`src/rtl/edge_collision_detector.sv`:
```
`default_nettype none
// ============================================================================
// Module      : edge_collision_detector
// Description : Upstream stage of the collision resolver. For one point body
//               per request it walks the closed terrain polygon held in vertex
//               BRAM and tests the motion segment P -> P+D against every edge
//               (v[i], v[(i+1) mod N]) in index order. The first hitting edge
//               is presented to the resolver with a one-cycle valid pulse and
//               the block then waits for the resolver to finish. If no edge is
//               hit, a miss is reported directly.
//
// Ports       : clk_in            clock
//               rst_in            synchronous active-high reset
//               start_in          request pulse, sampled only while idle
//               pos_x/pos_y       point position (latched on start)
//               vel_x/vel_y       point velocity (latched on start)
//               vertex_addr_out   vertex BRAM read address
//               vertex_x_in/_y_in vertex BRAM read data (MEM_LATENCY cycles)
//               resolve_done_in   resolver output_valid
//               coll_valid_out    one-cycle pulse to resolver input_valid
//               v1_out/v2_out     hit edge endpoints, [0]=x, [1]=y
//               pos_*/vel_*/dx/dy latched request values to the resolver
//               busy_out          high whenever not idle
//               done_out          one-cycle completion pulse
//               hit_out           valid with done_out, 1 = edge hit+resolved
//
// Revision    : 1.0 - initial release
// ============================================================================
module edge_collision_detector #(
    parameter int POSITION_SIZE = 8,
    parameter int VELOCITY_SIZE = 8,
    parameter int DT            = 1,
    parameter int NUM_VERTICES  = 4,
    parameter int MEM_LATENCY   = 2
) (
    input  logic                                   clk_in,
    input  logic                                   rst_in,
    input  logic                                   start_in,
    input  logic signed [POSITION_SIZE-1:0]        pos_x,
    input  logic signed [POSITION_SIZE-1:0]        pos_y,
    input  logic signed [VELOCITY_SIZE-1:0]        vel_x,
    input  logic signed [VELOCITY_SIZE-1:0]        vel_y,
    output logic [$clog2(NUM_VERTICES)-1:0]        vertex_addr_out,
    input  logic signed [POSITION_SIZE-1:0]        vertex_x_in,
    input  logic signed [POSITION_SIZE-1:0]        vertex_y_in,
    input  logic                                   resolve_done_in,
    output logic                                   coll_valid_out,
    output logic signed [POSITION_SIZE-1:0]        v1_out [1:0],
    output logic signed [POSITION_SIZE-1:0]        v2_out [1:0],
    output logic signed [POSITION_SIZE-1:0]        pos_x_out,
    output logic signed [POSITION_SIZE-1:0]        pos_y_out,
    output logic signed [VELOCITY_SIZE-1:0]        vel_x_out,
    output logic signed [VELOCITY_SIZE-1:0]        vel_y_out,
    output logic signed [POSITION_SIZE-1:0]        dx_out,
    output logic signed [POSITION_SIZE-1:0]        dy_out,
    output logic                                   busy_out,
    output logic                                   done_out,
    output logic                                   hit_out
);

    // ------------------------------------------------------------------------
    // Constants
    // ------------------------------------------------------------------------
    localparam int c_AW  = $clog2(NUM_VERTICES);
    // Cross products of (P+1)-bit by (P+2)-bit differences, then subtracted:
    // 2*P+3 bits holds every result without overflow.
    localparam int c_XW  = 2 * POSITION_SIZE + 3;
    localparam int c_LCW = $clog2(MEM_LATENCY + 1);

    localparam logic [c_AW-1:0]        c_LAST_IDX = c_AW'(NUM_VERTICES - 1);
    localparam logic [c_LCW-1:0]       c_LAT_LAST = c_LCW'(MEM_LATENCY);
    localparam logic signed [31:0]     c_DT       = 32'(DT);

    // ------------------------------------------------------------------------
    // State machine encoding
    // ------------------------------------------------------------------------
    typedef enum logic [2:0] {
        S_IDLE         = 3'd0,
        S_READ         = 3'd1,
        S_CROSS        = 3'd2,
        S_CHECK        = 3'd3,
        S_WAIT_RESOLVE = 3'd4,
        S_DONE         = 3'd5
    } state_t;

    state_t r_state;
    state_t w_state_next;

    // ------------------------------------------------------------------------
    // Registers
    // ------------------------------------------------------------------------
    logic [c_LCW-1:0]               r_lat_cnt;   // cycle within a READ
    logic                           r_first;     // current READ fetches vertex A
    logic [c_AW-1:0]                r_k;         // current edge index
    logic [c_AW-1:0]                r_addr;
    logic signed [POSITION_SIZE-1:0] r_px, r_py;
    logic signed [VELOCITY_SIZE-1:0] r_vx, r_vy;
    logic signed [POSITION_SIZE-1:0] r_dx, r_dy;
    logic signed [POSITION_SIZE-1:0] r_ax, r_ay, r_bx, r_by;
    logic signed [c_XW-1:0]          r_o1, r_o2, r_o3, r_o4;
    logic signed [POSITION_SIZE-1:0] r_v1x, r_v1y, r_v2x, r_v2y;
    logic                           r_coll_valid;
    logic                           r_hit;

    // ------------------------------------------------------------------------
    // Combinational helpers
    // ------------------------------------------------------------------------
    logic                           w_read_last;
    logic [c_AW-1:0]                w_k_inc;
    logic signed [POSITION_SIZE-1:0] w_dx_new, w_dy_new;

    logic signed [c_XW-1:0] w_ax, w_ay, w_bx, w_by;
    logic signed [c_XW-1:0] w_px, w_py, w_dx, w_dy;
    logic signed [c_XW-1:0] w_ex, w_ey;
    logic signed [c_XW-1:0] w_o1, w_o2, w_o3, w_o4;

    logic w_d_nonzero;
    logic w_o1_nonzero;
    logic w_o2_crosses;
    logic w_o3_pos, w_o3_neg, w_o4_pos, w_o4_neg;
    logic w_hit;

    // Next vertex index around the closed polygon.
    function automatic logic [c_AW-1:0] f_next_idx(input logic [c_AW-1:0] idx);
        logic [c_AW-1:0] res;
        if (idx == c_LAST_IDX) begin
            res = '0;
        end else begin
            res = idx + 1'b1;
        end
        return res;
    endfunction

    assign w_read_last = (r_lat_cnt == c_LAT_LAST);
    assign w_k_inc     = r_k + 1'b1;

    // Displacement for one timestep, truncated to the position width.
    assign w_dx_new = POSITION_SIZE'(32'(vel_x) * c_DT);
    assign w_dy_new = POSITION_SIZE'(32'(vel_y) * c_DT);

    // Sign-extend every operand to the full cross-product width so that all
    // intermediate sums and products are exact.
    assign w_ax = c_XW'(r_ax);
    assign w_ay = c_XW'(r_ay);
    assign w_bx = c_XW'(r_bx);
    assign w_by = c_XW'(r_by);
    assign w_px = c_XW'(r_px);
    assign w_py = c_XW'(r_py);
    assign w_dx = c_XW'(r_dx);
    assign w_dy = c_XW'(r_dy);

    assign w_ex = w_bx - w_ax;
    assign w_ey = w_by - w_ay;

    // cross(u, v) = u.x * v.y - u.y * v.x
    assign w_o1 = w_ex * (w_py - w_ay)        - w_ey * (w_px - w_ax);
    assign w_o2 = w_ex * (w_py + w_dy - w_ay) - w_ey * (w_px + w_dx - w_ax);
    assign w_o3 = w_dx * (w_ay - w_py)        - w_dy * (w_ax - w_px);
    assign w_o4 = w_dx * (w_by - w_py)        - w_dy * (w_bx - w_px);

    // Hit rule. A start point on the edge line (o1 = 0) never hits, which
    // also excludes collinear motion; an endpoint landing exactly on the
    // edge line (o2 = 0) does count.
    assign w_d_nonzero  = (r_dx != '0) || (r_dy != '0);
    assign w_o1_nonzero = (r_o1 != '0);
    assign w_o2_crosses = (r_o2 == '0) || (r_o2[c_XW-1] != r_o1[c_XW-1]);
    assign w_o3_pos     = !r_o3[c_XW-1] && (r_o3 != '0);
    assign w_o3_neg     =  r_o3[c_XW-1];
    assign w_o4_pos     = !r_o4[c_XW-1] && (r_o4 != '0);
    assign w_o4_neg     =  r_o4[c_XW-1];
    assign w_hit        = w_d_nonzero && w_o1_nonzero && w_o2_crosses
                          && !(w_o3_pos && w_o4_pos)
                          && !(w_o3_neg && w_o4_neg);

    // ------------------------------------------------------------------------
    // State register
    // ------------------------------------------------------------------------
    always_ff @(posedge clk_in) begin
        if (rst_in) begin
            r_state <= S_IDLE;
        end else begin
            r_state <= w_state_next;
        end
    end

    // ------------------------------------------------------------------------
    // Next-state and status outputs
    // ------------------------------------------------------------------------
    always_comb begin
        w_state_next = r_state;
        busy_out     = 1'b1;
        done_out     = 1'b0;
        hit_out      = 1'b0;

        case (r_state)
            S_IDLE: begin
                busy_out = 1'b0;
                if (start_in) begin
                    w_state_next = S_READ;
                end
            end
            S_READ: begin
                // After the vertex-A fetch another READ follows for vertex B.
                if (w_read_last && !r_first) begin
                    w_state_next = S_CROSS;
                end
            end
            S_CROSS: begin
                w_state_next = S_CHECK;
            end
            S_CHECK: begin
                if (w_hit) begin
                    w_state_next = S_WAIT_RESOLVE;
                end else if (r_k == c_LAST_IDX) begin
                    w_state_next = S_DONE;
                end else begin
                    w_state_next = S_READ;
                end
            end
            S_WAIT_RESOLVE: begin
                if (resolve_done_in) begin
                    w_state_next = S_DONE;
                end
            end
            S_DONE: begin
                done_out     = 1'b1;
                hit_out      = r_hit;
                w_state_next = S_IDLE;
            end
            default: begin
                w_state_next = S_IDLE;
            end
        endcase
    end

    // ------------------------------------------------------------------------
    // Datapath
    // ------------------------------------------------------------------------
    always_ff @(posedge clk_in) begin
        if (rst_in) begin
            r_lat_cnt    <= '0;
            r_first      <= 1'b0;
            r_k          <= '0;
            r_addr       <= '0;
            r_px         <= '0;
            r_py         <= '0;
            r_vx         <= '0;
            r_vy         <= '0;
            r_dx         <= '0;
            r_dy         <= '0;
            r_ax         <= '0;
            r_ay         <= '0;
            r_bx         <= '0;
            r_by         <= '0;
            r_o1         <= '0;
            r_o2         <= '0;
            r_o3         <= '0;
            r_o4         <= '0;
            r_v1x        <= '0;
            r_v1y        <= '0;
            r_v2x        <= '0;
            r_v2y        <= '0;
            r_coll_valid <= 1'b0;
            r_hit        <= 1'b0;
        end else begin
            r_coll_valid <= 1'b0;

            case (r_state)
                S_IDLE: begin
                    if (start_in) begin
                        r_px      <= pos_x;
                        r_py      <= pos_y;
                        r_vx      <= vel_x;
                        r_vy      <= vel_y;
                        r_dx      <= w_dx_new;
                        r_dy      <= w_dy_new;
                        r_k       <= '0;
                        r_addr    <= '0;
                        r_lat_cnt <= '0;
                        r_first   <= 1'b1;
                        r_hit     <= 1'b0;
                    end
                end
                S_READ: begin
                    if (w_read_last) begin
                        r_lat_cnt <= '0;
                        if (r_first) begin
                            r_ax    <= vertex_x_in;
                            r_ay    <= vertex_y_in;
                            r_first <= 1'b0;
                            r_addr  <= f_next_idx(r_k);
                        end else begin
                            r_bx <= vertex_x_in;
                            r_by <= vertex_y_in;
                        end
                    end else begin
                        r_lat_cnt <= r_lat_cnt + 1'b1;
                    end
                end
                S_CROSS: begin
                    r_o1 <= w_o1;
                    r_o2 <= w_o2;
                    r_o3 <= w_o3;
                    r_o4 <= w_o4;
                end
                S_CHECK: begin
                    if (w_hit) begin
                        r_v1x        <= r_ax;
                        r_v1y        <= r_ay;
                        r_v2x        <= r_bx;
                        r_v2y        <= r_by;
                        r_coll_valid <= 1'b1;
                        r_hit        <= 1'b1;
                    end else if (r_k != c_LAST_IDX) begin
                        // Slide the window: this edge's end starts the next.
                        // The closing edge fetches vertex 0 from BRAM again.
                        r_ax   <= r_bx;
                        r_ay   <= r_by;
                        r_k    <= w_k_inc;
                        r_addr <= f_next_idx(w_k_inc);
                    end
                end
                default: begin
                end
            endcase
        end
    end

    // ------------------------------------------------------------------------
    // Output drive
    // ------------------------------------------------------------------------
    assign vertex_addr_out = r_addr;
    assign coll_valid_out  = r_coll_valid;
    assign v1_out[0]       = r_v1x;
    assign v1_out[1]       = r_v1y;
    assign v2_out[0]       = r_v2x;
    assign v2_out[1]       = r_v2y;
    assign pos_x_out       = r_px;
    assign pos_y_out       = r_py;
    assign vel_x_out       = r_vx;
    assign vel_y_out       = r_vy;
    assign dx_out          = r_dx;
    assign dy_out          = r_dy;

endmodule
`default_nettype wire
```
`config.mk`:
```
export PLATFORM = ihp-sg13g2
export DESIGN_NAME = edge_collision_detector
export DESIGN_NICKNAME = d
export VERILOG_FILES = /design/src/rtl/edge_collision_detector.sv
export SDC_FILE = /design/constraint.sdc
export NUM_CORES = 2
export LEC_CHECK = 0
export ABC_AREA = 1
export BUFFER_PORTS_ARGS = -buffer_cell sg13g2_buf_2
export CAP_MARGIN = 5
export CORE_MARGIN = 30
export CORE_UTILIZATION = 35
export DETAILED_ROUTE_END_ITERATION = 12
export GPL_TIMING_DRIVEN = 1
export HOLD_SLACK_MARGIN = 0.02
export SLEW_MARGIN = 20
export SYNTH_ARGS = -nofsm -noshare
export SYNTH_HDL_FRONTEND = slang
export SYNTH_SLANG_ARGS = --single-unit
```
`constraint.sdc`:
```
create_clock -name clk_in -period 6.6 [get_ports clk_in]
set_input_delay 0.99 -clock clk_in [delete_from_list [all_inputs] [get_ports clk_in]]
set_output_delay 0.99 -clock clk_in [all_outputs]
set_load 0.03 [all_outputs]
```
== Word level (Yosys, flattened, before mapping) ==
Index checks and enable logic that the tools add are counted.

* Flip-flop bits (word level): 184
* Bits in latches: 0
* Bits in writable memories: 0
* Bits in read-only memories: 0
* Bits of input ports: 52
* Output and inout port bits: 86
* Word-level logic and storage cells: 147
* Memories: 0

* Add/sub/neg operators: 19
* $mul: 8
* Divide/modulo/power cells: 0
* $lt $le $gt $ge: 0
* Eq/ne operators: 18
* Shift-type cells: 0
* Mux-type cells: 39
* Bitwise gates (word level): 2
* Reductions and logical operators: 38

{| class="wikitable"
|+ Operator list
! kind !! count
|-
| subtractor 8 x 8 -> 9 bit || 8
|-
| multiplier 8 x 9 -> 17 bit || 4
|-
| two-way mux 8 bit || 8
|-
| nonzero test 19 bit || 3
|-
| multiplier 9 x 10 -> 19 bit || 2
|-
| multiplier 9 x 9 -> 18 bit || 2
|-
| subtractor 17 x 17 -> 18 bit || 2
|-
| one-hot mux 8 bit (2 select lines) || 2
|-
| two-way mux 2 bit || 10
|-
| subtractor 9 x 8 -> 10 bit || 2
|-
| logical NOT 19 bit || 1
|-
| subtractor 18 x 18 -> 19 bit || 1
|-
| subtractor 19 bit || 1
|-
| adder 8 x 8 -> 9 bit || 2
|-
| != test 2 bit, second input constant || 9
|-
| nonzero test 8 bit || 2
|-
| two-way mux 3 bit || 5
|-
| one-hot mux 3 bit (5 select lines) || 1
|-
| AND reduction 3 bit || 4
|-
| logical AND 1 bit || 9
|-
| two-way mux 1 bit || 8
|-
| one-hot mux 2 bit (2 select lines) || 2
|-
| adder 2 x 1 -> 2 bit, second input constant || 3
|-
| == test 2 bit, second input constant || 3
|-
| 17 further kinds || 30
|}

== Logic depth before layout (Yosys ltp) ==
* Depth after elaboration: 8
* Mapped depth: 57
* Mapped depth without buffers: 55

== Least setup slack after synthesis ==
Ideal clock, no wire load.

* Path kind: flip-flop to flip-flop
* Start point: reg r_px[1] (netlist: pos_x_out[1])
* End point: reg r_o2[17]
* Library setup time: 0.125 ns
* Arrival time: 4.122 ns
* Required time: 6.475 ns
* Setup slack: 2.353 ns
* Stages on the path, launching flop included: 47
* Buffers on the path: 4
* Period minus slack after synthesis: 4.247 ns
* Path through: dfrbpq_1 > buf_8 > xnor2_1 > nand2_2 > nand2_2 > nand2_1 > a21oi_2 > o21ai_1 > nand2_2 > nand2_2 > nand2_2 > nand2_2 > nand2_2 > nand2_2 > nand2_2 > nand2_2 > nand2_2 > nand3_1 > [11 not listed] > xor2_1 > xor2_1 > xnor2_1 > xnor2_1 > xnor2_1 > xor2_1 > nand2b_2 > nand3_1 > nand2_2 > nand3_1 > nand2_2 > nand3_1 > nand2_2 > nand2_2 > nand2_2 > nand2_2 > nand2_2 > a21oi_2

* Cells in the longest elaborated chain, start to end: 4

{| class="wikitable"
|+ RTL lines
! item !! line !! source
|-
| start: declaration || 96 || <nowiki>logic signed [POSITION_SIZE-1:0] r_px, r_py;</nowiki>
|-
| start signal: assignment || 271 || <nowiki>r_px <= pos_x;</nowiki>
|-
| adder 8 x 8 -> 9 bit || 157 || <nowiki>assign w_o2 = w_ex * (w_py + w_dy - w_ay) - w_ey * (w_px + w_dx - w_ax);</nowiki>
|-
| subtractor 9 x 8 -> 10 bit || 157 ||
|-
| multiplier 9 x 10 -> 19 bit || 157 ||
|-
| subtractor 19 bit || 157 ||
|-
| end signal: assignment || 302 || <nowiki>r_o2 <= w_o2;</nowiki>
|-
| end: declaration || 100 || <nowiki>logic signed [c_XW-1:0] r_o1, r_o2, r_o3, r_o4;</nowiki>
|}

Every way passes these cells.
A chain may end at the register's enable or synchronous reset.

== Final worst setup path ==
* Start point: reg r_ax[1]
* End point: reg r_o1[16]

* Cells in the longest elaborated chain, start to end: 3
* Elaborated cells on any way between the ends: 5
* Those cells by class: add/sub (3); mul (2)

{| class="wikitable"
|+ RTL lines
! item !! line !! source
|-
| start: declaration || 99 || <nowiki>logic signed [POSITION_SIZE-1:0] r_ax, r_ay, r_bx, r_by;</nowiki>
|-
| start signal: assignment || 288 || <nowiki>r_ax <= vertex_x_in;</nowiki>
|-
| start signal: assignment || 317 || <nowiki>r_ax <= r_bx;</nowiki>
|-
| subtractor 8 x 8 -> 9 bit, on equally long branches || 152, 156 ||
|-
| multiplier 9 x 9 -> 18 bit || 156 || <nowiki>assign w_o1 = w_ex * (w_py - w_ay) - w_ey * (w_px - w_ax);</nowiki>
|-
| subtractor 18 x 18 -> 19 bit * || 156 ||
|-
| end signal: assignment || 301 || <nowiki>r_o1 <= w_o1;</nowiki>
|-
| end: declaration || 100 ||
|}

Every way passes the cells marked *; elsewhere a longest branch is shown, timed or not.

==> results.py <==
metrics = {
    "status": {
        "status": "finished with violations",
        "violations": "fanout limit",
    },
    "drt": {
        "wl_per_cell_um": 25.8,
        "routed-via-count": 37609,
        "drc": 0,
        "drt_first_pass_iters": 5,
        "dr.first_iter.drc_count": 2175,
        "via_per_inst": 5.89,
        "drtAntennaViolNets": 0,
        "routed_wl_um": 165000,
    },
    "clock_tree": {
        "cts-buffers-inserted": 49,
        "clk_path_buf_depth": 3,
        "clock_sinks": 179,
        "post-cts-setup-buffers": 0,
        "cts_hold_buf": 0,
        "cts_root_buf": "buf_16",
        "clk_latency_ns": 0.32,
        "cts_tree": "done",
        "clk_pin_slew_worst_paths_ns": 0.02,
        "cts_max_level": 5,
        "post_cts_resize_count": 0,
    },
    "logic_synthesis": {
        "synth-seq-cells": 179,
        "synth_largest_area_cell": "xor2_1",
        "synthMuxAreaShare": 0,
        "netlist_area_sq_mm": 0.0676,
        "synth_warnings": 1,
        "netlist_top_cells_count": "800 x nand2_1, 745 x xor2_1, 719 x xnor2_1, 696 x nor2_1, 576 x a21oi_1",
        "syn_area_per_cell_sq_um": 11.0,
        "synth_ff_type": "dfrbpq_1",
        "synth.most_common_cell": "nand2_1",
        "synth.area.top_cells": "xor2_1 16%, xnor2_1 15%, dfrbpq_1 13%, nand2_1 8.6%, a21oi_1 7.7%",
        "synth_comb_area_leader": "XOR/XNOR gates",
        "ys_seq_area_frac": 0.130,
        "synth_compound_area_frac": 0.166,
        "synthXorXnorAreaFrac": 0.314,
        "yosysTopAreaCellShare": 0.160,
        "syn_inst": 6121,
        "synth.distinct_cells": 37,
        "synth_simple_gate_area_frac": 0.302,
    },
    "critical_path": {
        "crit_fanout": 8,
        "cp_data_arrival_time_ns": 5.25,
        "cp_slowest_cell": "nor2_1",
        "critPathLaunchType": "flop",
        "r2r-start": "r_ax[1]$_SDFFE_PP0P_",
        "path_class": "reg2reg",
        "r2r-end": "r_o1[16]$_SDFFE_PP0P_",
        "cp.buffers_inverters": 3,
        "cp-end-kind": "flop",
        "worstPathRequired_ns": 6.79,
        "crit_family": "simple AND/OR/NAND/NOR gates",
        "crit_top_cell": "xor2_1",
        "r2r_setup_slack_ns": 1.55,
        "slowest_delay_ns": 0.42,
        "ff2ff_path_depth": 39,
    },
    "timing": {
        "hold_violations": 0,
        "drv_slew": 0,
        "setup_viol": 0,
        "slew_headroom": 0.694,
        "setup_ws_ns": 1.55,
        "setup-tns-final_ns": 0,
        "max_freq_mhz": 198,
        "period_needed_ns": 5.05,
        "worst_pin_slew_ns": 0.768,
        "grt_setup_unrepaired": "no",
        "period_share": 0.766,
        "skew_ns": 0.0230,
        "drv_fanout": 1,
    },
    "placement": {
        "port_buffers": 137,
        "dpl.hpwl_um": 143000,
        "placed_area_sq_mm": 0.0686,
        "gp_congestion": 0.528,
        "post-place-ws_ns": 1.59,
    },
    "min_path": {
        "hold_class": "reg2reg",
        "min_from": "r_lat_cnt[0]$_SDFFE_PP0P_",
        "whs_path_depth": 1,
        "hold_end": "r_lat_cnt[0]$_SDFFE_PP0P_",
    },
    "floorplan": {
        "rows": 116,
        "initial_utilization": 0.351,
        "fp.dieW_um": 500,
        "die-height_um": 500,
        "die_area_sq_mm": 0.250,
        "design.core.area_sq_mm": 0.193,
        "boundaryPins": 138,
        "n_tap_cell": 0,
    },
    "job": {
        "cap_violations": 0,
    },
    "final_layout": {
        "final_area_sq_mm": 0.0709,
        "fin_util": 0.368,
        "layout.nets": 6428,
        "drive_gt1_frac": 0.0579,
        "antennaDiodeCount": 0,
        "area_growth_pct": 4.82,
        "fillCellCount": 13016,
    },
    "global_route": {
        "grt_pass1_wl_um": 245000,
        "grt_antenna_before_repair": 1,
        "grt_remaining_overflow": 0,
        "grt_max_degree": 17,
        "grt_util_all_layers": 0.0836,
        "grt_pass1_vias": 35734,
    },
}
-- layout by cell type (no fill, tap or decap) --
cell / Yosys / final
nand2_1: 800 / 800
xor2_1: 745 / 745
xnor2_1: 719 / 719
nor2_1: 696 / 696
a21oi_1: 576 / 576
inv_1: 473 / 486
o21ai_1: 326 / 326
and2_1: 224 / 224
buf_1: 205 / 201
nand2b_1: 197 / 197
nor2b_1: 197 / 197
a21o_1: 192 / 192
dfrbpq_1: 179 / 179
tiehi: 1 / 179
nand3_1: 156 / 156
buf_2: 45 / 137
nand2_2: 85 / 85
buf_16: 1 / 49
inv_2: 34 / 34
a22oi_1: 31 / 31
nor2_2: 31 / 31
nand4_1: 27 / 27
or2_1: 27 / 27
nor3_1: 20 / 20
nor4_1: 19 / 19
a21oi_2: 13 / 13
nand3b_1: 13 / 13
inv_4: 9 / 9
nand2b_2: 7 / 7
a221oi_1: 4 / 4
inv_8: 3 / 3
nor2b_2: 2 / 2
and3_1: 1 / 1
or4_1: 1 / 1
or3_1: 1 / 1
-- worst max-delay path by stage --
stage                       endpoint  cells after the start                      start
2_1_floorplan  r_o2[17]$_SDFFE_PP0P_                     46  pos_x_out[1]$_SDFFE_PP0P_
3_3_place_gp   r_o2[17]$_SDFFE_PP0P_                     36  pos_y_out[4]$_SDFFE_PP0P_
3_5_place_dp   r_o1[16]$_SDFFE_PP0P_                     39       r_ax[1]$_SDFFE_PP0P_
4_1_cts        r_o1[16]$_SDFFE_PP0P_                     40       r_ax[0]$_SDFFE_PP0P_
5_1_grt        r_o1[16]$_SDFFE_PP0P_                     40       r_ax[0]$_SDFFE_PP0P_
6_report       r_o1[16]$_SDFFE_PP0P_                     39       r_ax[1]$_SDFFE_PP0P_
-- routing by layer --
layer   track usage  routed length, um  up-vias
Metal5     0.000660                534        -
Metal4      0.00204               9120       28
Metal3        0.134              71000     1114
Metal2        0.204              84300    16795
Metal1            -                  -    19672
-- registers in the layout (all words and copies together), names as in the netlist, 3 cells and up --
| register | cells |
|---|---|
| r_o2 | 19 |
| r_o1 | 18 |
| r_o3 | 17 |
| r_o4 | 17 |
| dx_out | 8 |
| dy_out | 8 |
| pos_x_out | 8 |
| pos_y_out | 8 |
| r_ax | 8 |
| r_ay | 8 |
| r_bx | 8 |
| r_by | 8 |
| r_v1x | 8 |
| r_v1y | 8 |
| r_v2x | 8 |
| r_v2y | 8 |
| r_state | 3 |
-- per-stage QoR --
step,hold WS [ns],std cells
final,0.273,6387
after global placement,0.262,6325
after floorplan,0.251,6299
after global routing,0.298,6387
after CTS,0.278,6387
after detailed placement,0.271,6325
-- kinds of logic (layout without fill, tap and decap cells) --
group,Yosys count,count (layout)
other,1,179
DFF,179,179
and+or+nand+nor,2504,2504
buffers and inverters,831,919
xor gates and xnor gates,1464,1464
AOI/OAI and AO/OA,1142,1142
-- cell type report --
cell class                      count  area, sq um  share of cell area
Timing Repair Buffer              338         2700              0.0381
Sequential cell                   179         8770               0.124
Tie cell                          179         1300              0.0183
Clock buffer                       49         2220              0.0314
Clock inverter                     13         70.8            0.000998
Multi-Input combinational cell   5110        52900               0.746
Inverter                          519         2970              0.0419
Power is left out: the tool's default activity adds up to more than one toggle a clock period on the data nets, which glitch-free logic cannot reach.
